Note: the PDK is modified. The flow below ran on IHP SG13G2 with a modified .lib file, in which the cells' delays, pin capacitances and power were randomly rescaled. The results are therefore not those of the original IHP SG13G2. The other PDK files (.lef, .gds, wire RC) are unchanged.

## src/rtl/hawkes_thinning_stage_pkg.sv

```systemverilog
// Shared types and widths for the Hawkes thinning stage.
package hawkes_thinning_stage_pkg;
    localparam int              LAMBDA_W   = 12;
    localparam int              TIME_W     = 16;
    localparam logic [11:0]     LAMBDA_MAX = 12'hFFF;
    localparam logic [3:0]      BETA_MAX   = 4'd11;

    typedef enum logic [1:0] {
        ST_IDLE,
        ST_RUN,
        ST_DONE
    } state_e;
endpackage

```

## src/rtl/hawkes_thinning_stage_event_fifo.sv

```systemverilog
// Show-ahead synchronous FIFO holding event timestamps; flush empties it in one cycle.
module event_fifo
    import hawkes_thinning_stage_pkg::*;
#(
    parameter int DEPTH = 4
) (
    input  logic              clk,
    input  logic              rst_n,
    input  logic              flush_i,
    input  logic              push_i,
    input  logic [TIME_W-1:0] din_i,
    input  logic              pop_i,
    output logic [TIME_W-1:0] dout_o,
    output logic              full_o,
    output logic              empty_o
);
    localparam int AW = $clog2(DEPTH);

    logic [TIME_W-1:0] mem_q [DEPTH];
    logic [AW:0]       wr_q, rd_q;
    logic              do_push, do_pop;

    assign empty_o = (wr_q == rd_q);
    assign full_o  = (wr_q[AW] != rd_q[AW]) && (wr_q[AW-1:0] == rd_q[AW-1:0]);
    assign do_pop  = pop_i && !empty_o;
    // A full FIFO still accepts a push when the head leaves in the same cycle.
    assign do_push = push_i && (!full_o || do_pop);
    assign dout_o  = empty_o ? '0 : mem_q[rd_q[AW-1:0]];

    always_ff @(posedge clk or negedge rst_n) begin
        if (!rst_n) begin
            wr_q <= '0;
            rd_q <= '0;
            for (int i = 0; i < DEPTH; i++) mem_q[i] <= '0;
        end else if (flush_i) begin
            wr_q <= '0;
            rd_q <= '0;
        end else begin
            if (do_push) begin
                mem_q[wr_q[AW-1:0]] <= din_i;
                wr_q                <= wr_q + (AW+1)'(1);
            end
            if (do_pop) rd_q <= rd_q + (AW+1)'(1);
        end
    end
endmodule

```

## src/rtl/hawkes_thinning_stage.sv

```systemverilog
// Discrete-time Hawkes process: intensity decays toward mu, jumps by alpha on each event.
module hawkes_thinning_stage
    import hawkes_thinning_stage_pkg::*;
#(
    parameter int DEPTH = 4
) (
    input  logic                clk,
    input  logic                rst_n,
    input  logic                start,
    input  logic [15:0]         n_steps,
    input  logic [11:0]         mu,
    input  logic [11:0]         alpha,
    input  logic [3:0]          beta_shift,
    input  logic [7:0]          rnd,
    input  logic                rnd_valid,
    output logic                busy,
    output logic                done,
    output logic [11:0]         lambda,
    output logic [15:0]         ev_count,
    output logic                overflow,
    output logic                ev_valid,
    output logic [TIME_W-1:0]   ev_time,
    input  logic                ev_ready
);
    state_e              state_q, state_d;
    logic [15:0]         n_q;
    logic [11:0]         mu_q, alpha_q;
    logic [3:0]          beta_q;
    logic [11:0]         lambda_q, lambda_d;
    logic [TIME_W-1:0]   t_q, t_d;
    logic [15:0]         cnt_q, cnt_d;
    logic                ovf_q, ovf_d;
    logic                start_ok, hit, flush, push, pop, fifo_full, fifo_empty;
    logic [11:0]         decay;
    logic [12:0]         sum;

    assign start_ok = start && (state_q != ST_RUN);
    assign hit      = rnd < lambda_q[11:4];
    // lambda >= mu always holds, so the subtraction cannot wrap.
    assign decay    = (lambda_q - mu_q) >> beta_q;
    assign sum      = {1'b0, lambda_q - decay} + {1'b0, hit ? alpha_q : 12'd0};
    assign pop      = ev_valid && ev_ready;

    always_comb begin
        state_d  = state_q;
        lambda_d = lambda_q;
        t_d      = t_q;
        cnt_d    = cnt_q;
        ovf_d    = ovf_q;
        flush    = 1'b0;
        push     = 1'b0;
        case (state_q)
            ST_RUN: begin
                if (n_q == 16'd0) begin
                    state_d = ST_DONE;
                end else if (rnd_valid) begin
                    lambda_d = sum[12] ? LAMBDA_MAX : sum[11:0];
                    t_d      = t_q + 16'd1;
                    if (hit) begin
                        push  = 1'b1;
                        cnt_d = cnt_q + 16'd1;
                        if (fifo_full && !pop) ovf_d = 1'b1;
                    end
                    if (t_q == n_q - 16'd1) state_d = ST_DONE;
                end
            end
            default: begin
                if (start) begin
                    state_d  = ST_RUN;
                    lambda_d = mu;
                    t_d      = '0;
                    cnt_d    = '0;
                    ovf_d    = 1'b0;
                    flush    = 1'b1;
                end
            end
        endcase
    end

    always_ff @(posedge clk or negedge rst_n) begin
        if (!rst_n) begin
            state_q  <= ST_IDLE;
            lambda_q <= '0;
            t_q      <= '0;
            cnt_q    <= '0;
            ovf_q    <= 1'b0;
            n_q      <= '0;
            mu_q     <= '0;
            alpha_q  <= '0;
            beta_q   <= '0;
        end else begin
            state_q  <= state_d;
            lambda_q <= lambda_d;
            t_q      <= t_d;
            cnt_q    <= cnt_d;
            ovf_q    <= ovf_d;
            if (start_ok) begin
                n_q     <= n_steps;
                mu_q    <= mu;
                alpha_q <= alpha;
                beta_q  <= (beta_shift > BETA_MAX) ? BETA_MAX : beta_shift;
            end
        end
    end

    event_fifo #(.DEPTH(DEPTH)) u_fifo (
        .clk     (clk),
        .rst_n   (rst_n),
        .flush_i (flush),
        .push_i  (push),
        .din_i   (t_q),
        .pop_i   (pop),
        .dout_o  (ev_time),
        .full_o  (fifo_full),
        .empty_o (fifo_empty)
    );

    assign ev_valid = !fifo_empty;
    assign busy     = (state_q == ST_RUN);
    assign done     = (state_q == ST_DONE);
    assign lambda   = lambda_q;
    assign ev_count = cnt_q;
    assign overflow = ovf_q;
endmodule

```

## config.mk

```make
export PLATFORM = ihp-sg13g2
export DESIGN_NAME = hawkes_thinning_stage
export DESIGN_NICKNAME = d
export VERILOG_FILES = /design/src/rtl/hawkes_thinning_stage_pkg.sv /design/src/rtl/hawkes_thinning_stage_event_fifo.sv /design/src/rtl/hawkes_thinning_stage.sv
export SDC_FILE = /design/constraint.sdc
export NUM_CORES = 1
export LEC_CHECK = 0
export BUFFER_PORTS_ARGS = -buffer_cell sg13g2_buf_4
export CORE_AREA = 18 18 274 277
export CTS_CLUSTER_SIZE = 4
export DETAILED_ROUTE_END_ITERATION = 8
export DIE_AREA = 0 0 292 295
export LIB_FILES = /design/modified/sg13g2_stdcell_typ_1p20V_25C.lib
export SLEW_MARGIN = 20
export SYNTH_ARGS = -nofsm -noshare
export SYNTH_HDL_FRONTEND = slang
export SYNTH_HIERARCHICAL = 1
export SYNTH_SLANG_ARGS = --single-unit
```

## constraint.sdc

```tcl
create_clock -name clk -period 11 [get_ports clk]
set_clock_uncertainty 0.05 [all_clocks]
set_input_delay 0.55 -clock clk [delete_from_list [all_inputs] [get_ports clk]]
set_output_delay 0.55 -clock clk [all_outputs]
set_load 0.05 [all_outputs]
```

## ihp-sg13g2_excerpts/config.mk

```make
# Some lines of ihp-sg13g2/config.mk
# A value set with ?= is a default, which the design's own settings replace.
export DONT_USE_CELLS += \
sg13g2_lgcp_1 \
sg13g2_sighold \
sg13g2_slgcp_1 \
sg13g2_dfrbp_2
export IO_PLACER_V ?= Metal2
export IO_PLACER_H ?= Metal3
export MIN_ROUTING_LAYER    ?= Metal2
export MAX_ROUTING_LAYER    ?= Metal5
```

## ihp-sg13g2_excerpts/tech.lef

```lef
# Some lines of ihp-sg13g2/lef/sg13g2_tech.lef
LAYER Metal2
  TYPE ROUTING ;
  DIRECTION VERTICAL ;
  PITCH 0.48 ;
  WIDTH 0.20 ;
END Metal2
LAYER Metal3
  TYPE ROUTING ;
  DIRECTION HORIZONTAL ;
  PITCH 0.42 ;
  WIDTH 0.20 ;
END Metal3
LAYER Metal4
  TYPE ROUTING ;
  DIRECTION VERTICAL ;
  PITCH 0.48 ;
  WIDTH 0.20 ;
END Metal4
LAYER Metal5
  TYPE ROUTING ;
  DIRECTION HORIZONTAL ;
  PITCH 0.42 ;
  WIDTH 0.20 ;
END Metal5
# Some lines of ihp-sg13g2/lef/sg13g2_stdcell.lef
SITE CoreSite
  CLASS CORE ;
  SIZE 0.48 BY 3.78 ;
END CoreSite
```

## ihp-sg13g2_excerpts/setRC.tcl

```tcl
# Some lines of ihp-sg13g2/setRC.tcl
# Resistance in kohm and capacitance in pF, per um of wire. Final timing uses extracted values instead.
set_layer_rc -layer Metal2 -resistance 2.53519E-03 -capacitance 1.69121E-04
set_layer_rc -layer Metal3 -resistance 1.54329E-03 -capacitance 1.82832E-04
set_layer_rc -layer Metal4 -resistance 6.31424E-04 -capacitance 1.66454E-04
set_layer_rc -layer Metal5 -resistance 6.84051E-04 -capacitance 8.57431E-05
set_wire_rc -signal -resistance 2.07259E-03 -capacitance 1.73072E-04
set_wire_rc -clock -resistance 2.48603E-03 -capacitance 1.44812E-04
```

## ihp-sg13g2_excerpts/modified/cells.lib

```liberty
/* modified .lib: these are not the original PDK's values */
/* An excerpt, not the whole library; the values are the modified ones that the flow read. It holds,
   for a selection of cell families, the type with the most total area after synthesis of run 1. It
   also covers part of the worst setup path after synthesis of run 1. Delay tables are given for
   some arcs of that path, cut to the rows and columns near its slews and loads. Where several
   tables fit an arc's edges, the slowest sets its delay; tables that set no delay on this path are
   left out. Further tables are examples, with their first few index points only. Other cells,
   attributes and tables are omitted. */
/* /design/modified/sg13g2_stdcell_typ_1p20V_25C.lib (modified) */
library (sg13g2_stdcell_typ_1p20V_25C) {
  delay_model : table_lookup;
  capacitive_load_unit (1,pf);
  leakage_power_unit : "1pW";
  time_unit : "1ns";
  voltage_unit : "1V";
  input_threshold_pct_fall : 50;
  input_threshold_pct_rise : 50;
  nom_voltage : 1.2;
  output_threshold_pct_fall : 50;
  output_threshold_pct_rise : 50;
  slew_lower_threshold_pct_fall : 20;
  slew_lower_threshold_pct_rise : 20;
  slew_upper_threshold_pct_fall : 80;
  slew_upper_threshold_pct_rise : 80;
  power_lut_template (POWER_7x7ds1) {
    variable_1 : input_transition_time;
    variable_2 : total_output_net_capacitance;
  }
  lu_table_template (TIMING_DELAY_7x7ds1) {
    variable_1 : input_net_transition;
    variable_2 : total_output_net_capacitance;
  }
  power_lut_template (passive_POWER_7x1ds1) {
    variable_1 : input_transition_time;
  }
  cell (sg13g2_a21oi_1) {
    area : 9.072;
    cell_leakage_power : 255.284;
    pin (Y) {
      direction : "output";
      function : "!((A1*A2)+B1)";
    }
    pin (A1) {
      direction : "input";
      capacitance : 0.00259197;
      rise_capacitance : 0.00256789;
      fall_capacitance : 0.00261605;
    }
    pin (A2) {
      direction : "input";
      capacitance : 0.00262256;
      rise_capacitance : 0.00266241;
      fall_capacitance : 0.00258272;
    }
    pin (B1) {
      direction : "input";
      capacitance : 0.00247533;
      rise_capacitance : 0.00253597;
      fall_capacitance : 0.0024147;
    }
  }
  cell (sg13g2_a221oi_1) {
    area : 14.5152;
    pin (Y) {
      direction : "output";
      function : "!((A1*A2)+(B1*B2)+C1)";
      timing () {
        related_pin : "A1";
        timing_sense : negative_unate;
        timing_type : combinational;
        when : "(A2 * B1 * !B2 * !C1)";
        cell_rise (TIMING_DELAY_7x7ds1) {
          index_1 ("0.0186, 0.0966");
          index_2 ("0.001, 0.0234");
          values ( \
            "0.15271, 0.43951", \
            "0.193246, 0.483054" \
          );
        }
      }
    }
    pin (A1) {
      direction : "input";
      capacitance : 0.00255123;
      rise_capacitance : 0.00252947;
      fall_capacitance : 0.00257299;
    }
    pin (A2) {
      direction : "input";
      capacitance : 0.00258212;
      rise_capacitance : 0.00262365;
      fall_capacitance : 0.0025406;
    }
    pin (B1) {
      direction : "input";
      capacitance : 0.0025151;
      rise_capacitance : 0.00250794;
      fall_capacitance : 0.00252225;
    }
    pin (B2) {
      direction : "input";
      capacitance : 0.00259771;
      rise_capacitance : 0.00265331;
      fall_capacitance : 0.00254211;
    }
    pin (C1) {
      direction : "input";
      capacitance : 0.00245607;
      rise_capacitance : 0.0025227;
      fall_capacitance : 0.00238945;
    }
  }
  cell (sg13g2_and2_1) {
    area : 9.072;
    cell_leakage_power : 200.911;
    pin (X) {
      direction : "output";
      function : "(A*B)";
    }
    pin (A) {
      direction : "input";
      capacitance : 0.00211032;
      rise_capacitance : 0.00211183;
      fall_capacitance : 0.00210881;
    }
    pin (B) {
      direction : "input";
      capacitance : 0.00210498;
      rise_capacitance : 0.00214928;
      fall_capacitance : 0.00206067;
    }
  }
  cell (sg13g2_and4_1) {
    area : 14.5152;
    pin (X) {
      direction : "output";
      function : "(A*B*C*D)";
      timing () {
        related_pin : "C";
        timing_sense : positive_unate;
        timing_type : combinational;
        cell_rise (TIMING_DELAY_7x7ds1) {
          index_1 ("0.174, 0.3294, 0.6408");
          index_2 ("0.001, 0.0234");
          values ( \
            "0.235662, 0.343171", \
            "0.278804, 0.390323", \
            "0.34315, 0.461656" \
          );
        }
      }
    }
    pin (A) {
      direction : "input";
      capacitance : 0.00196691;
      rise_capacitance : 0.00195581;
      fall_capacitance : 0.00197801;
    }
    pin (B) {
      direction : "input";
      capacitance : 0.00207151;
      rise_capacitance : 0.00210012;
      fall_capacitance : 0.00204289;
    }
    pin (C) {
      direction : "input";
      capacitance : 0.00206769;
      rise_capacitance : 0.00210403;
      fall_capacitance : 0.00203135;
    }
    pin (D) {
      direction : "input";
      capacitance : 0.00207429;
      rise_capacitance : 0.00211847;
      fall_capacitance : 0.00203011;
    }
  }
  cell (sg13g2_buf_1) {
    area : 7.2576;
    cell_leakage_power : 150.031;
    pin (X) {
      direction : "output";
      function : "A";
    }
    pin (A) {
      direction : "input";
      capacitance : 0.00208232;
      rise_capacitance : 0.00210931;
      fall_capacitance : 0.00205533;
    }
  }
  cell (sg13g2_buf_8) {
    area : 23.5872;
    pin (X) {
      direction : "output";
      function : "A";
      timing () {
        related_pin : "A";
        timing_sense : positive_unate;
        timing_type : combinational;
        cell_fall (TIMING_DELAY_7x7ds1) {
          index_1 ("0.174, 0.3294");
          index_2 ("0.001, 0.1872");
          values ( \
            "0.137431, 0.213239", \
            "0.176741, 0.257927" \
          );
        }
      }
    }
    pin (A) {
      direction : "input";
      capacitance : 0.00788052;
      rise_capacitance : 0.00801214;
      fall_capacitance : 0.0077489;
    }
  }
  cell (sg13g2_dfrbpq_1) {
    area : 48.9888;
    cell_leakage_power : 566.673;
    pin (Q) {
      direction : "output";
      function : "IQ";
      timing () {
        related_pin : "CLK";
        timing_sense : non_unate;
        timing_type : rising_edge;
        cell_fall (TIMING_DELAY_7x7ds1) {
          index_1 ("0.0186, 0.0966");
          index_2 ("0.0234, 0.039, 0.0648");
          values ( \
            "0.288583, 0.336349, 0.415185", \
            "0.340657, 0.388612, 0.467407" \
          );
        }
      }
    }
    pin (CLK) {
      direction : "input";
      capacitance : 0.00318513;
      rise_capacitance : 0.00341475;
      fall_capacitance : 0.00291724;
      internal_power () {
        rise_power (passive_POWER_7x1ds1) {
          index_1 ("0.0186, 0.0966, 0.174");
          values ( \
            "0.00718042, 0.00692933, 0.00694648" \
          );
        }
      }
    }
    pin (D) {
      direction : "input";
      capacitance : 0.00163256;
      rise_capacitance : 0.00162096;
      fall_capacitance : 0.00164418;
    }
    pin (RESET_B) {
      direction : "input";
      capacitance : 0.00584966;
      rise_capacitance : 0.00586108;
      fall_capacitance : 0.00584014;
    }
    ff (IQ,IQN) {
      clear : "RESET_B'";
      clocked_on : "CLK";
      next_state : "D";
    }
  }
  cell (sg13g2_inv_1) {
    area : 5.4432;
    cell_leakage_power : 92.6147;
    pin (Y) {
      direction : "output";
      function : "!(A)";
      timing () {
        related_pin : "A";
        timing_sense : negative_unate;
        timing_type : combinational;
        cell_rise (TIMING_DELAY_7x7ds1) {
          index_1 ("0.0186, 0.0966, 0.174");
          index_2 ("0.001, 0.0234, 0.039");
          values ( \
            "0.0289962, 0.119705, 0.180673", \
            "0.0561651, 0.179604, 0.243002", \
            "0.0697376, 0.227052, 0.297844" \
          );
        }
      }
    }
    pin (A) {
      direction : "input";
      capacitance : 0.00329757;
      rise_capacitance : 0.00335708;
      fall_capacitance : 0.00323807;
    }
  }
  cell (sg13g2_mux2_1) {
    area : 18.144;
    cell_leakage_power : 315.314;
    pin (X) {
      direction : "output";
      function : "(!S*A0)+(S*A1)";
      timing () {
        related_pin : "S";
        timing_sense : negative_unate;
        timing_type : combinational;
        when : "(A0 * !A1)";
        cell_fall (TIMING_DELAY_7x7ds1) {
          index_1 ("0.0186, 0.0966, 0.174");
          index_2 ("0.001, 0.0234");
          values ( \
            "0.178803, 0.264042", \
            "0.22187, 0.307016", \
            "0.249313, 0.334307" \
          );
        }
      }
      internal_power () {
        related_pin : "S";
        rise_power (POWER_7x7ds1) {
          index_1 ("0.0186, 0.0966, 0.174");
          index_2 ("0.001, 0.0234, 0.039");
          values ( \
            "0.00481069, 0.00501241, 0.00502698", \
            "0.00476228, 0.00495377, 0.00498472", \
            "0.00474574, 0.00489971, 0.00493235" \
          );
        }
      }
    }
    pin (A0) {
      direction : "input";
      capacitance : 0.00300299;
      rise_capacitance : 0.00304885;
      fall_capacitance : 0.00295713;
    }
    pin (A1) {
      direction : "input";
      capacitance : 0.00311538;
      rise_capacitance : 0.00316105;
      fall_capacitance : 0.00306971;
    }
    pin (S) {
      direction : "input";
      capacitance : 0.00545433;
      rise_capacitance : 0.00550432;
      fall_capacitance : 0.00540435;
    }
  }
  cell (sg13g2_nand2_2) {
    area : 10.8864;
    pin (Y) {
      direction : "output";
      function : "!(A*B)";
      timing () {
        related_pin : "B";
        timing_sense : negative_unate;
        timing_type : combinational;
        cell_fall (TIMING_DELAY_7x7ds1) {
          index_1 ("0.0186, 0.0966");
          index_2 ("0.001, 0.0468, 0.078");
          values ( \
            "0.0422601, 0.167813, 0.251593", \
            "0.0722679, 0.214393, 0.299075" \
          );
        }
      }
    }
    pin (A) {
      direction : "input";
      capacitance : 0.00648628;
      rise_capacitance : 0.0065937;
      fall_capacitance : 0.00637887;
    }
    pin (B) {
      direction : "input";
      capacitance : 0.00662723;
      rise_capacitance : 0.00690468;
      fall_capacitance : 0.00634978;
    }
  }
  cell (sg13g2_nand3_1) {
    area : 9.072;
    cell_leakage_power : 99.3907;
    pin (Y) {
      direction : "output";
      function : "!(A*B*C)";
    }
    pin (A) {
      direction : "input";
      capacitance : 0.00334053;
      rise_capacitance : 0.00338226;
      fall_capacitance : 0.00329881;
    }
    pin (B) {
      direction : "input";
      capacitance : 0.00349101;
      rise_capacitance : 0.0036133;
      fall_capacitance : 0.00336872;
    }
    pin (C) {
      direction : "input";
      capacitance : 0.00345584;
      rise_capacitance : 0.00359629;
      fall_capacitance : 0.00331538;
    }
  }
  cell (sg13g2_nor2_1) {
    area : 7.2576;
    cell_leakage_power : 145.945;
    pin (Y) {
      direction : "output";
      function : "!(A+B)";
    }
    pin (A) {
      direction : "input";
      capacitance : 0.00291905;
      rise_capacitance : 0.00289169;
      fall_capacitance : 0.00294641;
    }
    pin (B) {
      direction : "input";
      capacitance : 0.0028023;
      rise_capacitance : 0.00287306;
      fall_capacitance : 0.00273153;
    }
  }
  cell (sg13g2_nor3_1) {
    area : 9.072;
    pin (Y) {
      direction : "output";
      function : "!(A+B+C)";
      timing () {
        related_pin : "A";
        timing_sense : negative_unate;
        timing_type : combinational;
        cell_fall (TIMING_DELAY_7x7ds1) {
          index_1 ("0.0186, 0.0966");
          index_2 ("0.001, 0.0234");
          values ( \
            "0.0219643, 0.0621728", \
            "0.0466145, 0.0992817" \
          );
        }
      }
    }
    pin (A) {
      direction : "input";
      capacitance : 0.00289054;
      rise_capacitance : 0.00285132;
      fall_capacitance : 0.00292975;
    }
    pin (B) {
      direction : "input";
      capacitance : 0.00290137;
      rise_capacitance : 0.00289214;
      fall_capacitance : 0.0029106;
    }
    pin (C) {
      direction : "input";
      capacitance : 0.00278281;
      rise_capacitance : 0.00285713;
      fall_capacitance : 0.00270849;
    }
  }
  cell (sg13g2_o21ai_1) {
    area : 9.072;
    cell_leakage_power : 140.57;
    pin (Y) {
      direction : "output";
      function : "!((A1+A2)*B1)";
      timing () {
        related_pin : "A1";
        timing_sense : negative_unate;
        timing_type : combinational;
        cell_rise (TIMING_DELAY_7x7ds1) {
          index_1 ("0.0186, 0.0966");
          index_2 ("0.001, 0.0234, 0.039");
          values ( \
            "0.0808782, 0.270589, 0.400491", \
            "0.115371, 0.309799, 0.440043" \
          );
        }
      }
    }
    pin (A1) {
      direction : "input";
      capacitance : 0.00276467;
      rise_capacitance : 0.00284063;
      fall_capacitance : 0.00268871;
    }
    pin (A2) {
      direction : "input";
      capacitance : 0.00273929;
      rise_capacitance : 0.00289258;
      fall_capacitance : 0.002586;
    }
    pin (B1) {
      direction : "input";
      capacitance : 0.0026319;
      rise_capacitance : 0.00270569;
      fall_capacitance : 0.0025581;
    }
  }
  cell (sg13g2_or3_1) {
    area : 12.7008;
    cell_leakage_power : 197.515;
    pin (X) {
      direction : "output";
      function : "(A+B+C)";
    }
    pin (A) {
      direction : "input";
      capacitance : 0.00197161;
      rise_capacitance : 0.00197966;
      fall_capacitance : 0.00196358;
    }
    pin (B) {
      direction : "input";
      capacitance : 0.001921;
      rise_capacitance : 0.00194893;
      fall_capacitance : 0.00189307;
    }
    pin (C) {
      direction : "input";
      capacitance : 0.00182634;
      rise_capacitance : 0.00189954;
      fall_capacitance : 0.00175315;
    }
  }
  cell (sg13g2_or4_1) {
    area : 14.5152;
    pin (X) {
      direction : "output";
      function : "(A+B+C+D)";
      timing () {
        related_pin : "C";
        timing_sense : positive_unate;
        timing_type : combinational;
        cell_fall (TIMING_DELAY_7x7ds1) {
          index_1 ("0.0186, 0.0966");
          index_2 ("0.001, 0.0234, 0.039");
          values ( \
            "0.144627, 0.220003, 0.256365", \
            "0.166923, 0.242854, 0.279068" \
          );
        }
      }
    }
    pin (A) {
      direction : "input";
      capacitance : 0.00196677;
      rise_capacitance : 0.00197678;
      fall_capacitance : 0.00195676;
    }
    pin (B) {
      direction : "input";
      capacitance : 0.00189783;
      rise_capacitance : 0.00192451;
      fall_capacitance : 0.00187117;
    }
    pin (C) {
      direction : "input";
      capacitance : 0.00187294;
      rise_capacitance : 0.00191168;
      fall_capacitance : 0.0018342;
    }
    pin (D) {
      direction : "input";
      capacitance : 0.00181054;
      rise_capacitance : 0.00188979;
      fall_capacitance : 0.00173129;
    }
  }
  cell (sg13g2_xnor2_1) {
    area : 14.5152;
    cell_leakage_power : 317.47;
    pin (Y) {
      direction : "output";
      function : "!(A^B)";
      timing () {
        related_pin : "B";
        timing_sense : non_unate;
        timing_type : combinational;
        cell_rise (TIMING_DELAY_7x7ds1) {
          index_1 ("0.0186, 0.0966, 0.174, 0.3294");
          index_2 ("0.001, 0.0234");
          values ( \
            "0.0443116, 0.169397", \
            "0.0709128, 0.20325", \
            "0.0875959, 0.235467", \
            "0.110176, 0.291868" \
          );
        }
      }
      internal_power () {
        related_pin : "B";
        rise_power (POWER_7x7ds1) {
          index_1 ("0.0186, 0.0966, 0.174");
          index_2 ("0.001, 0.0234, 0.039");
          values ( \
            "0.00747738, 0.0074463, 0.00727666", \
            "0.00716042, 0.00730861, 0.0072726", \
            "0.00716567, 0.00732172, 0.00727003" \
          );
        }
      }
    }
    pin (A) {
      direction : "input";
      capacitance : 0.00612775;
      rise_capacitance : 0.00616393;
      fall_capacitance : 0.00609157;
    }
    pin (B) {
      direction : "input";
      capacitance : 0.00554626;
      rise_capacitance : 0.00556947;
      fall_capacitance : 0.00552304;
    }
  }
}
```

# results with the modified .lib
; Cells and area after synthesis of run 1, for the excerpt's cell types
[synth_cells_by_type]
columns = cell_type, n, area_um2
row1 = dfrbpq_1, 161, 7887.2
row2 = mux2_1, 115, 2086.6
row3 = xnor2_1, 62, 899.9
row4 = nor2_1, 119, 863.7
row5 = o21ai_1, 88, 798.3
row6 = nand3_1, 63, 571.5
row7 = buf_1, 69, 500.8
row8 = a21oi_1, 54, 489.9
row9 = and2_1, 43, 390.1
row10 = a221oi_1, 25, 362.9
row11 = nor3_1, 37, 335.7
row12 = buf_8, 11, 259.5
row13 = inv_1, 42, 228.6
row14 = or3_1, 15, 190.5
row15 = and4_1, 10, 145.2
row16 = or4_1, 8, 116.1
row17 = nand2_2, 3, 32.7
row18 = other types (18), 335, 3871.1
row19 = all cells, 1260, 20030.2

; Cell delays on the worst setup path before layout of run 1
; Ideal clock, no wire load.
[synth_launch]
path_kind = reg-to-reg
launch_clk_at_ns = 0.0000
[synth_path_arcs]
columns = cell_type, pins, edges, in_slew_ns, load_cap_pF, arc_delay_ns
row1 = dfrbpq_1, CLK to Q, rise to fall, 0.0000, 0.0578, 0.3812
row2 = buf_8, A to X, fall to fall, 0.2498, 0.0298, 0.1687
row3 = nand2b_2, A_N to Y, fall to fall, 0.0400, 0.0190, 0.1709
row4 = a221oi_1, B2 to Y, fall to rise, 0.1030, 0.0097, 0.3092
row5 = or3_1, B to X, rise to rise, 0.2738, 0.0024, 0.1349
row6 = buf_2, A to X, rise to rise, 0.0267, 0.0130, 0.0862
row7 = a21o_1, A1 to X, rise to rise, 0.0424, 0.0021, 0.1361
row8 = and4_1, B to X, rise to rise, 0.0378, 0.0021, 0.1764
row9 = buf_1, A to X, rise to rise, 0.0457, 0.0221, 0.1355
row10 = mux2_1, S to X, rise to fall, 0.1085, 0.0047, 0.2403
row11 = or4_1, C to X, fall to fall, 0.0520, 0.0025, 0.1593
row12 = a221oi_1, B1 to Y, fall to rise, 0.0356, 0.0024, 0.1634
row13 = [5 not listed], n/a, n/a, n/a, n/a, n/a
row14 = o21ai_1, A2 to Y, fall to rise, 0.0483, 0.0095, 0.1580
row15 = xnor2_1, B to Y, rise to rise, 0.1597, 0.0145, 0.1718
row16 = a21oi_1, A2 to Y, rise to fall, 0.1539, 0.0027, 0.1359
row17 = o21ai_1, A1 to Y, fall to rise, 0.0748, 0.0054, 0.1435
row18 = a22oi_1, A1 to Y, rise to fall, 0.1164, 0.0095, 0.1758
row19 = o21ai_1, A2 to Y, fall to rise, 0.1342, 0.0024, 0.1319
row20 = buf_2, A to X, rise to rise, 0.0955, 0.0174, 0.1304
row21 = nand2_2, B to Y, rise to fall, 0.0544, 0.0110, 0.0852
row22 = a221oi_1, B2 to Y, fall to rise, 0.0743, 0.0042, 0.2241
row23 = and4_1, C to X, rise to rise, 0.1774, 0.0028, 0.2455
row24 = nor3_1, A to Y, rise to fall, 0.0511, 0.0103, 0.0511
row25 = a221oi_1, A1 to Y, fall to rise, 0.0408, 0.0016, 0.1722
[synth_capture]
t_arrival_ns = 4.6944
t_required_ns = 10.7390
slack_ns = 6.0446

# results with the modified .lib
==> impl_metrics.json, run 1 <==
{
  "fin_setup_tns_ps": 0,
  "detail_route.wirelength_um": 44100,
  "clk_root_buffer_cell": "buf_8",
  "number_of_setup_buffers_added_after_cts": 0,
  "layout.nets": 1461,
  "regToRegStartpoint": "lambda[0]$_DFFE_PN0P_",
  "critPathTopFamily": "compound AO/OA/AOI/OAI gates",
  "design_power_total_mw": 2.57,
  "synth.cell_area_um2": 20000,
  "area_contributors_post_synth": "dfrbpq_1, mux2_1, xnor2_1, nor2_1, o21ai_1",
  "floorplan.die.height_um": 295,
  "die-width_um": 292,
  "grt.total_usage": 0.0671,
  "rows": 68,
  "finalWeightedCongestion": 0.515,
  "setup.reg_to_reg.worst_slack_ps": 4350,
  "slew-limit-headroom": 0.674,
  "floorplan.tapcells": 0,
  "nFillCells": 4186,
  "worst_skew_pair.late_latency_ps": 410,
  "holdBufCountCts": 0,
  "tritoncts": "built",
  "cts-buffers-inserted": 49,
  "report.final.slew_viol_count": 0,
  "num_io_pins": 105,
  "hold_path_end": "state_q[0]$_DFFE_PN0P_",
  "hp-class": "in -> reg",
  "routed_wire_length_per_instance_um": 31.4,
  "cts-root-to-sink-buffers": 3,
  "ff_latch_area_um2": 7890,
  "setup.worst_path.start_class": "flop",
  "sink_count_of_the_clock_tree": 161,
  "data_required_time_at_the_worst_endpoint_ps": 11110,
  "yosys.cell_count.top_type": "dfrbpq_1",
  "number_of_hold_violations_in_the_final_report": 0,
  "synth.lib_cells_used.distinct": 35,
  "ir_worst_vdd_uv": 4050,
  "die-area_um2": 86100,
  "worstReg2RegEnd": "lambda[0]$_DFFE_PN0P_",
  "initial_antenna_violation_count": 0,
  "gr-total-overflow": 0,
  "end_kind": "flop",
  "synthesis.instances": 1260,
  "cts_repair_resize_count": 0,
  "leakagePower_nw": 3640,
  "wl_metal3_um": 20200,
  "drv_fanout": 1,
  "largest_net_degree_at_the_start_of_global_routing": 17,
  "post-synth-top-area-fraction": 0.394,
  "h-tree-depth": 5,
  "grt_pass1_vias": 9740,
  "reg2reg_depth": 23,
  "synthFlopType": "dfrbpq_1",
  "dp_hpwl_um": 35000,
  "first_pass_grt_wire_length_um": 67900,
  "synth_area_per_cell_um2": 15.9,
  "core_area_um2": 65600,
  "run_status": "finished, violations left",
  "initial_core_util": 0.305,
  "numPortBuffers": 104,
  "timing_worst_slew_pin_value_ps": 818,
  "final.min_clock_period_ps": 6650,
  "ys_seq_area_frac": 0.394,
  "synth.largest_area_cell": "dfrbpq_1",
  "hold_depth": 3,
  "wl_metal4_um": 1720,
  "crit_chain": "nand2b_2, a221oi_1, or3_1, a21oi_2, a221oi_1, mux2_1, or4_1, a221oi_1, a22oi_1, o21ai_1, a21oi_2, o21ai_1, xnor2_1, a21oi_1, o21ai_1, a22oi_1, o21ai_1, nand2_2, a221oi_1, and4_1, nor3_1, buf_1, a221oi_1",
  "power_per_cell_area_nw_per_um2": 113,
  "postSynthRegisterBits": 161,
  "drive_gt1_frac": 0.117,
  "synth.top_cells.by_count": "dfrbpq_1, nor2_1, mux2_1, o21ai_1, nand2_1",
  "post_route_antenna_net_violation_count": 0,
  "report.final.setup_viol": 0,
  "drv.max_cap_violation_count": 0,
  "detail_route.first_pass.iterations": 5,
  "drcViolationCount": 0,
  "slowest_stage": "a221oi_1",
  "worst_ep_arrival_time_ps": 6760,
  "cp_common_cell": "a221oi_1",
  "multi_input_logic_area_um2": 10900,
  "avgViaCountPerCell": 6.72,
  "criticalPathCategory": "reg -> reg",
  "cell_area_after_layout_um2": 22700,
  "clkSlewWorstSetupHoldPaths_ps": 30,
  "post-route-period-util": 0.605,
  "drt_iter0_markers": 507,
  "rsz_0062_raised_after_global_routing": "no",
  "worst-path-buf-inv": 1,
  "wirelength_metal2_um": 22100,
  "synth_nets": 1317,
  "vias": 9424,
  "synth-warning-count": 4,
  "post_dp_cell_area_um2": 21200,
  "max_freq_mhz": 150,
  "hp-start": "start",
  "critical_path.max_fanout": 8,
  "area_delta_synth_final_pct": 13.4,
  "startpoint": "lambda[0]$_DFFE_PN0P_",
  "antennaDiodeCount": 0,
  "violations": "max-fanout violations",
  "largest_stage_delay_on_the_critical_path_ps": 660
}
## area by class of cell
class / instances / area share
Multi-Input combinational cell: 949 / 0.479
Clock buffer: 49 / 0.0662
Timing Repair Buffer: 201 / 0.0974
Sequential cell: 161 / 0.347
Clock inverter: 1 / 0.000240
Inverter: 42 / 0.0101
## cells by family (layout without fill, tap and decap cells)
group	Yosys count	in the layout	share of synthesized area
and+or+nand+nor	517	517	0.234
AOI/OAI and AO/OA	206	206	0.105
DFF	161	161	0.394
xor gates and xnor gates	94	94	0.0681
buffers and inverters	150	293	0.0629
muxes	132	132	0.136
## report_power, final
| group | internal [mW] | total (mW) | switching, mW |
|---|---|---|---|
| Clock | 0.363 | 0.578 | 0.212 |
| Combinational | 0.475 | 1.27 | 0.798 |
| Sequential | 0.629 | 0.719 | 0.0905 |
## placed cells by master (no fill, tap or decap), drive strengths merged
| master | synthesis | final |
|---|---|---|
| or4 | 8 | 8 |
| mux4 | 16 | 16 |
| nand2 | 80 | 80 |
| xor2 | 32 | 32 |
| nand3 | 63 | 63 |
| nor3 | 37 | 37 |
| and4 | 10 | 10 |
| o21ai | 88 | 88 |
| nor4 | 21 | 21 |
| inv | 42 | 43 |
| nand4 | 19 | 19 |
| a21o | 16 | 16 |
| xnor2 | 62 | 62 |
| or2 | 14 | 14 |
| a221oi | 25 | 25 |
| a21oi | 56 | 56 |
| nand2b | 35 | 35 |
| and3 | 14 | 14 |
| nor2b | 30 | 30 |
| or3 | 15 | 15 |
| dfrbpq | 161 | 161 |
| buf | 108 | 250 |
| and2 | 43 | 43 |
| nor2 | 119 | 119 |
| nand3b | 9 | 9 |
| a22oi | 21 | 21 |
| mux2 | 116 | 116 |
## layer usage
metal   global-route usage  up-vias  share of wire
Metal1                   -     4837              -
Metal2               0.159     4346           0.50
Metal3               0.111      235           0.46
Metal4             0.00303        6          0.039
Metal5            0.000518        -         0.0020
## state kept, by name, indices dropped and copies added (netlist names), 4 cells and up
| name | cells |
|---|---|
| lambda | 12 |
| beta_q | 4 |
| n_q | 16 |
| u_fifo/mem_q | 64 |
| t_q | 16 |
| mu_q | 12 |
| ev_count | 16 |
| alpha_q | 12 |
## worst max-delay path by stage
stage	slack, ps	cells after the start	endpoint
floorplan	6040	28	lambda[0]$_DFFE_PN0P_
global placement	4690	23	lambda[0]$_DFFE_PN0P_
detailed placement	4490	22	lambda[4]$_DFFE_PN0P_
CTS	4450	22	lambda[4]$_DFFE_PN0P_
global route	3830	23	lambda[0]$_DFFE_PN0P_
finish	4350	23	lambda[0]$_DFFE_PN0P_
## worst reg2reg max path: cells and delay by family, from the launching register on
| kind | cells | stage delay (ps) |
|---|---|---|
| buf+inv | 1 | 150 |
| xor+xnor | 1 | 200 |
| flops | 1 | 280 |
| mux | 1 | 360 |
| simple gates | 6 | 1150 |
| compound gates | 14 | 4200 |
## per-stage QoR
step           worst slack (ps)   util  cells  hold WS (ps)
2_1_floorplan              6040      -   1260           293
3_3_place_gp               4690  0.323   1353           310
3_5_place_dp               4490  0.323   1353           308
4_1_cts                    4450  0.346   1403           270
5_1_grt                    3830  0.346   1403           280
6_report                   4350  0.346   1403           289
No activity file was read; power rests on OpenSTA's default activity.
==> inputs of run 2 (changes only) <==
Clock period 11 ns to 6.3 ns, I/O delays scaled along.
# results with the modified .lib
==> impl_metrics.json, run 2 (synthesized netlist as in run 1, its figures left out) <==
{
  "run_status": "finished, violations left",
  "violations": "max-fanout violations",
  "timing_worst_slew_pin_value_ps": 621,
  "slowest_stage": "dfrbpq_1",
  "gr-total-overflow": 0,
  "layout.nets": 1465,
  "area_delta_synth_final_pct": 13.6,
  "finalWeightedCongestion": 0.525,
  "worst_ep_arrival_time_ps": 5940,
  "post-route-period-util": 0.917,
  "number_of_setup_buffers_added_after_cts": 0,
  "post_route_antenna_net_violation_count": 0,
  "clkSlewWorstSetupHoldPaths_ps": 40,
  "layout_commonest_cell": "dfrbpq_1",
  "largest-register": "u_fifo/mem_q",
  "die-width_um": 292,
  "slew-limit-headroom": 0.752,
  "end_kind": "flop",
  "power_per_cell_area_nw_per_um2": 198,
  "h-tree-depth": 5,
  "max_freq_mhz": 173,
  "routed_wire_length_per_instance_um": 31.8,
  "wl_metal4_um": 1600,
  "floorplan.tapcells": 0,
  "fin_util": 0.347,
  "num_io_pins": 105,
  "instances_no_fill": 1407,
  "detail_route.wirelength_um": 44700,
  "first_pass_grt_wire_length_um": 68700,
  "cts-buffers-inserted": 49,
  "nFillCells": 4172,
  "vias": 9583,
  "largest_stage_delay_on_the_critical_path_ps": 360,
  "report.final.setup_viol": 0,
  "core_area_um2": 65600,
  "die-area_um2": 86100,
  "worst-path-buf-inv": 4,
  "critPathTopFamily": "compound AO/OA/AOI/OAI gates",
  "floorplan.die.height_um": 295,
  "drive_gt1_frac": 0.119,
  "largest_net_degree_at_the_start_of_global_routing": 17,
  "drv_fanout": 1,
  "critical_path.max_fanout": 7,
  "rows": 68,
  "post-place-cells": 1352,
  "clk_root_buffer_cell": "buf_8",
  "grt.total_usage": 0.0681,
  "leakagePower_nw": 3640,
  "number_of_hold_violations_in_the_final_report": 0,
  "wl_metal3_um": 20200,
  "hp-class": "in -> reg",
  "drv.max_cap_violation_count": 0,
  "drt_iter0_markers": 570,
  "holdBufCountCts": 0,
  "criticalPathCategory": "reg -> reg",
  "grt_pass1_vias": 9733,
  "data_required_time_at_the_worst_endpoint_ps": 6460,
  "drcViolationCount": 0,
  "worst_skew_pair.late_latency_ps": 410,
  "wirelength_metal2_um": 22900,
  "setup.worst_path.start_class": "flop",
  "numPortBuffers": 104,
  "tritoncts": "built",
  "initial_antenna_violation_count": 0,
  "antennaDiodeCount": 0,
  "sink_count_of_the_clock_tree": 161,
  "rsz_0062_raised_after_global_routing": "no",
  "fin_setup_tns_ps": 0,
  "cts_repair_resize_count": 0,
  "flip_flop_count_of_the_largest_register_after_layout": 64,
  "mostFrequentLayoutCells": "dfrbpq_1, nor2_1, mux2_1, buf_4, buf_1",
  "report.final.slew_viol_count": 0,
  "whs_ps": 55.6,
  "ir_worst_vdd_uv": 4590,
  "avgViaCountPerCell": 6.81,
  "detail_route.first_pass.iterations": 5,
  "cts-root-to-sink-buffers": 3,
  "final.min_clock_period_ps": 5780,
  "design_power_total_mw": 4.52,
  "dp_hpwl_um": 35300,
  "initial_core_util": 0.305
}
==> run 2: cell type report <==
type / count / area [um^2] / share of cell area
Multi-Input combinational cell: 949 / 10900 / 0.478
Sequential cell: 161 / 7890 / 0.347
Timing Repair Buffer: 205 / 2250 / 0.0988
Clock buffer: 49 / 1500 / 0.0661
Inverter: 42 / 229 / 0.0100
Clock inverter: 1 / 5.44 / 0.000239
==> run 2: worst reg2reg max path: cells and delay by family, from the launching register on <==
kind | cells | stage delay [ps]
flops | 1 | 360
buf+inv | 4 | 820
xor+xnor | 1 | 220
mux | 1 | 310
compound gates | 12 | 2620
simple gates | 7 | 1180
==> run 2: where the power goes <==
group          internal [mW]  switching [mW]
clock network          0.633           0.368
registers               1.10           0.165
logic                  0.837            1.41
total                   2.57            1.94
==> run 2: final timing paths <==
kind | depth (start not counted) | from | slack (ps) | end
worst max-delay path | 25 | lambda[5]$_DFFE_PN0P_ | 520 | lambda[4]$_DFFE_PN0P_
max in group asynchronous | 6 | rst_n | 4560 | n_q[12]$_DFFE_PN0P_
worst max register to register | 25 | lambda[5]$_DFFE_PN0P_ | 520 | lambda[4]$_DFFE_PN0P_
min in group asynchronous | 1 | rst_n | 140 | alpha_q[6]$_DFFE_PN0P_
worst min-delay path | 3 | start | 60 | state_q[0]$_DFFE_PN0P_
worst min register to register | 2 | state_q[0]$_DFFE_PN0P_ | 330 | state_q[0]$_DFFE_PN0P_
==> run 2: routing by layer <==
| metal | vias up | share of wire | GRT usage |
|---|---|---|---|
| Metal3 | 260 | 0.45 | 0.111 |
| Metal4 | 6 | 0.036 | 0.00136 |
| Metal5 | - | 0.0011 | 0 |
| Metal1 | 4835 | - | - |
| Metal2 | 4482 | 0.51 | 0.166 |
==> run 2: stage by stage <==
stage	cell area (um^2)	setup slack [ps]
2_1_floorplan	20000	1340
3_3_place_gp	21200	603
3_5_place_dp	21200	369
4_1_cts	22700	324
5_1_grt	22800	82.5
6_report	22800	520
==> inputs of run 3 (changes only) <==
Settings changed: ABC_AREA set to 1, CORE_AREA 18 18 274 277 to 18 18 267 270, DIE_AREA 0 0 292 295 to 0 0 285 288.
# results with the modified .lib
==> impl_metrics.json, run 3 <==
{
  "synthesis.instances": 1364,
  "first_pass_grt_wire_length_um": 61800,
  "flip_flop_count_of_the_largest_register_after_layout": 64,
  "finalWeightedCongestion": 0.482,
  "data_required_time_at_the_worst_endpoint_ps": 6490,
  "detail_route.wirelength_um": 39000,
  "drcViolationCount": 0,
  "max_freq_mhz": 281,
  "leakagePower_nw": 3400,
  "area_contributors_post_synth": "dfrbpq_1, nor2_1, nor3_1, inv_1, xnor2_1",
  "largest-register": "u_fifo/mem_q",
  "cts-root-to-sink-buffers": 3,
  "cp_common_cell": "nor2b_2",
  "antennaDiodeCount": 0,
  "initial_antenna_violation_count": 0,
  "criticalPathCategory": "reg -> reg",
  "setup.worst_path.start_class": "flop",
  "sink_count_of_the_clock_tree": 161,
  "largest_stage_delay_on_the_critical_path_ps": 410,
  "end_kind": "flop",
  "drt_iter0_markers": 444,
  "yosys.cell_count.top_type": "nor2_1",
  "hp-class": "in -> reg",
  "die-area_um2": 82100,
  "post-route-period-util": 0.565,
  "initial_core_util": 0.307,
  "final.min_clock_period_ps": 3560,
  "postSynthRegisterBits": 161,
  "number_of_setup_buffers_added_after_cts": 0,
  "power_per_cell_area_nw_per_um2": 214,
  "synth.cell_area_um2": 19000,
  "clkSlewWorstSetupHoldPaths_ps": 30,
  "routed_wire_length_per_instance_um": 24.9,
  "clk_root_buffer_cell": "buf_8",
  "numPortBuffers": 104,
  "wl_metal4_um": 935,
  "report.final.setup_viol": 0,
  "worst_skew_pair.late_latency_ps": 400,
  "setup.reg_to_reg.worst_slack_ps": 2740,
  "cts-buffers-inserted": 49,
  "slew-limit-headroom": 0.874,
  "reg2reg_depth": 47,
  "synth.largest_area_cell": "dfrbpq_1",
  "synth_area_per_cell_um2": 14.0,
  "tritoncts": "built",
  "core_area_um2": 62000,
  "wirelength_metal2_um": 20800,
  "layout.nets": 1622,
  "grt_pass1_vias": 9427,
  "post-synth-top-area-fraction": 0.414,
  "hold_path_end": "n_q[0]$_DFFE_PN0P_",
  "ir_worst_vdd_uv": 3010,
  "vias": 8996,
  "fin_setup_tns_ps": 0,
  "hold_depth": 3,
  "area_delta_synth_final_pct": 15.9,
  "design_power_total_mw": 4.71,
  "drv_fanout": 1,
  "mostFrequentLayoutCells": "nor2_1, inv_1, dfrbpq_1, nor3_1, buf_4",
  "timing_worst_slew_pin_value_ps": 317,
  "detail_route.first_pass.iterations": 5,
  "drv.max_cap_violation_count": 0,
  "report.final.slew_viol_count": 0,
  "multi_input_logic_area_um2": 9360,
  "regToRegStartpoint": "lambda[1]$_DFFE_PN0P_",
  "h-tree-depth": 5,
  "worst_ep_arrival_time_ps": 3750,
  "largest_net_degree_at_the_start_of_global_routing": 17,
  "worstReg2RegEnd": "lambda[0]$_DFFE_PN0P_",
  "synth.top_cells.by_count": "nor2_1, dfrbpq_1, inv_1, nor3_1, nor2_2",
  "ff_latch_area_um2": 7890,
  "hp-start": "n_steps[0]",
  "num_io_pins": 105,
  "slowest_stage": "dfrbpq_1",
  "floorplan.tapcells": 0,
  "die-width_um": 285,
  "rows": 66,
  "floorplan.die.height_um": 288,
  "run_status": "finished, violations left",
  "nFillCells": 4052,
  "holdBufCountCts": 0,
  "cts_repair_resize_count": 0,
  "post_route_antenna_net_violation_count": 0,
  "grt.total_usage": 0.0631,
  "synth-warning-count": 4,
  "synthFlopType": "dfrbpq_1",
  "dp_hpwl_um": 31500,
  "rsz_0062_raised_after_global_routing": "no",
  "ys_seq_area_frac": 0.414,
  "number_of_hold_violations_in_the_final_report": 0,
  "violations": "max-fanout violations",
  "synth.lib_cells_used.distinct": 33,
  "gr-total-overflow": 0,
  "wl_metal3_um": 17200,
  "avgViaCountPerCell": 5.75,
  "top_layer": "Metal4",
  "layout_commonest_cell": "nor2_1",
  "critical_path.max_fanout": 8,
  "drive_gt1_frac": 0.230,
  "synth_nets": 1421
}
run 3: cell count changes after synthesis, sizes merged, moves of 56 or more:
cell and delta:
buf -56, inv +142, mux2 -103, nand3 -61, nor2 +320, nor2b +62
nor3 +139
run 3: layout make-up:
cell class                      instances  share of cell area
Inverter                              184              0.0490
Sequential cell                       161               0.358
Timing Repair Buffer                  202               0.101
Multi-Input combinational cell        967               0.424
Clock buffer                           49              0.0682
Clock inverter                          1            0.000247
run 3: how the worst max path moves through the flow:
stage               cells after the start  slack (ps)                  start                     end
CTS                                    47        2750  lambda[1]$_DFFE_PN0P_   lambda[0]$_DFFE_PN0P_
global route                           44        2360  lambda[1]$_DFFE_PN0P_   lambda[4]$_DFFE_PN0P_
floorplan                              45        3080  lambda[1]$_DFFE_PN0P_  lambda[11]$_DFFE_PN0P_
global placement                       45        2890  lambda[1]$_DFFE_PN0P_   lambda[0]$_DFFE_PN0P_
finish                                 47        2740  lambda[1]$_DFFE_PN0P_   lambda[0]$_DFFE_PN0P_
detailed placement                     47        2790  lambda[1]$_DFFE_PN0P_   lambda[0]$_DFFE_PN0P_
run 3: layer usage:
layer	vias to the layer above	track usage
Metal1	4844	-
Metal5	-	0
Metal4	0	0
Metal2	4011	0.155
Metal3	141	0.102
run 3: per-stage QoR:
stage | setup WS, ps | area, um^2 | cells | util | hold WS [ps]
floorplan | 3080 | 19000 | 1364 | - | 285
global placement | 2890 | 20500 | 1514 | 0.331 | 295
detailed placement | 2790 | 20500 | 1514 | 0.331 | 298
CTS | 2750 | 22100 | 1564 | 0.356 | 41.6
global route | 2360 | 22100 | 1564 | 0.356 | 32.0
finish | 2740 | 22100 | 1564 | 0.356 | 62.9
run 3: logic make-up after synthesis:
kind of cell,synth area share
and+or+nand+nor,0.362
buffers and inverters,0.0942
DFF,0.414
AOI/OAI and AO/OA,0.0676
xor gates and xnor gates,0.0496
muxes,0.0124
run 3: where the power goes:
group          total (mW)  switching [mW]  internal, mW
logic                2.30            1.52         0.785
registers            1.42           0.210          1.21
clock network       0.992           0.356         0.633
run 3: worst max-delay path, delay by kind of cell, from the launching register on:
kind	cells	cell delay (ps)
buf+inv	3	380
flops	1	410
simple gates	44	2530
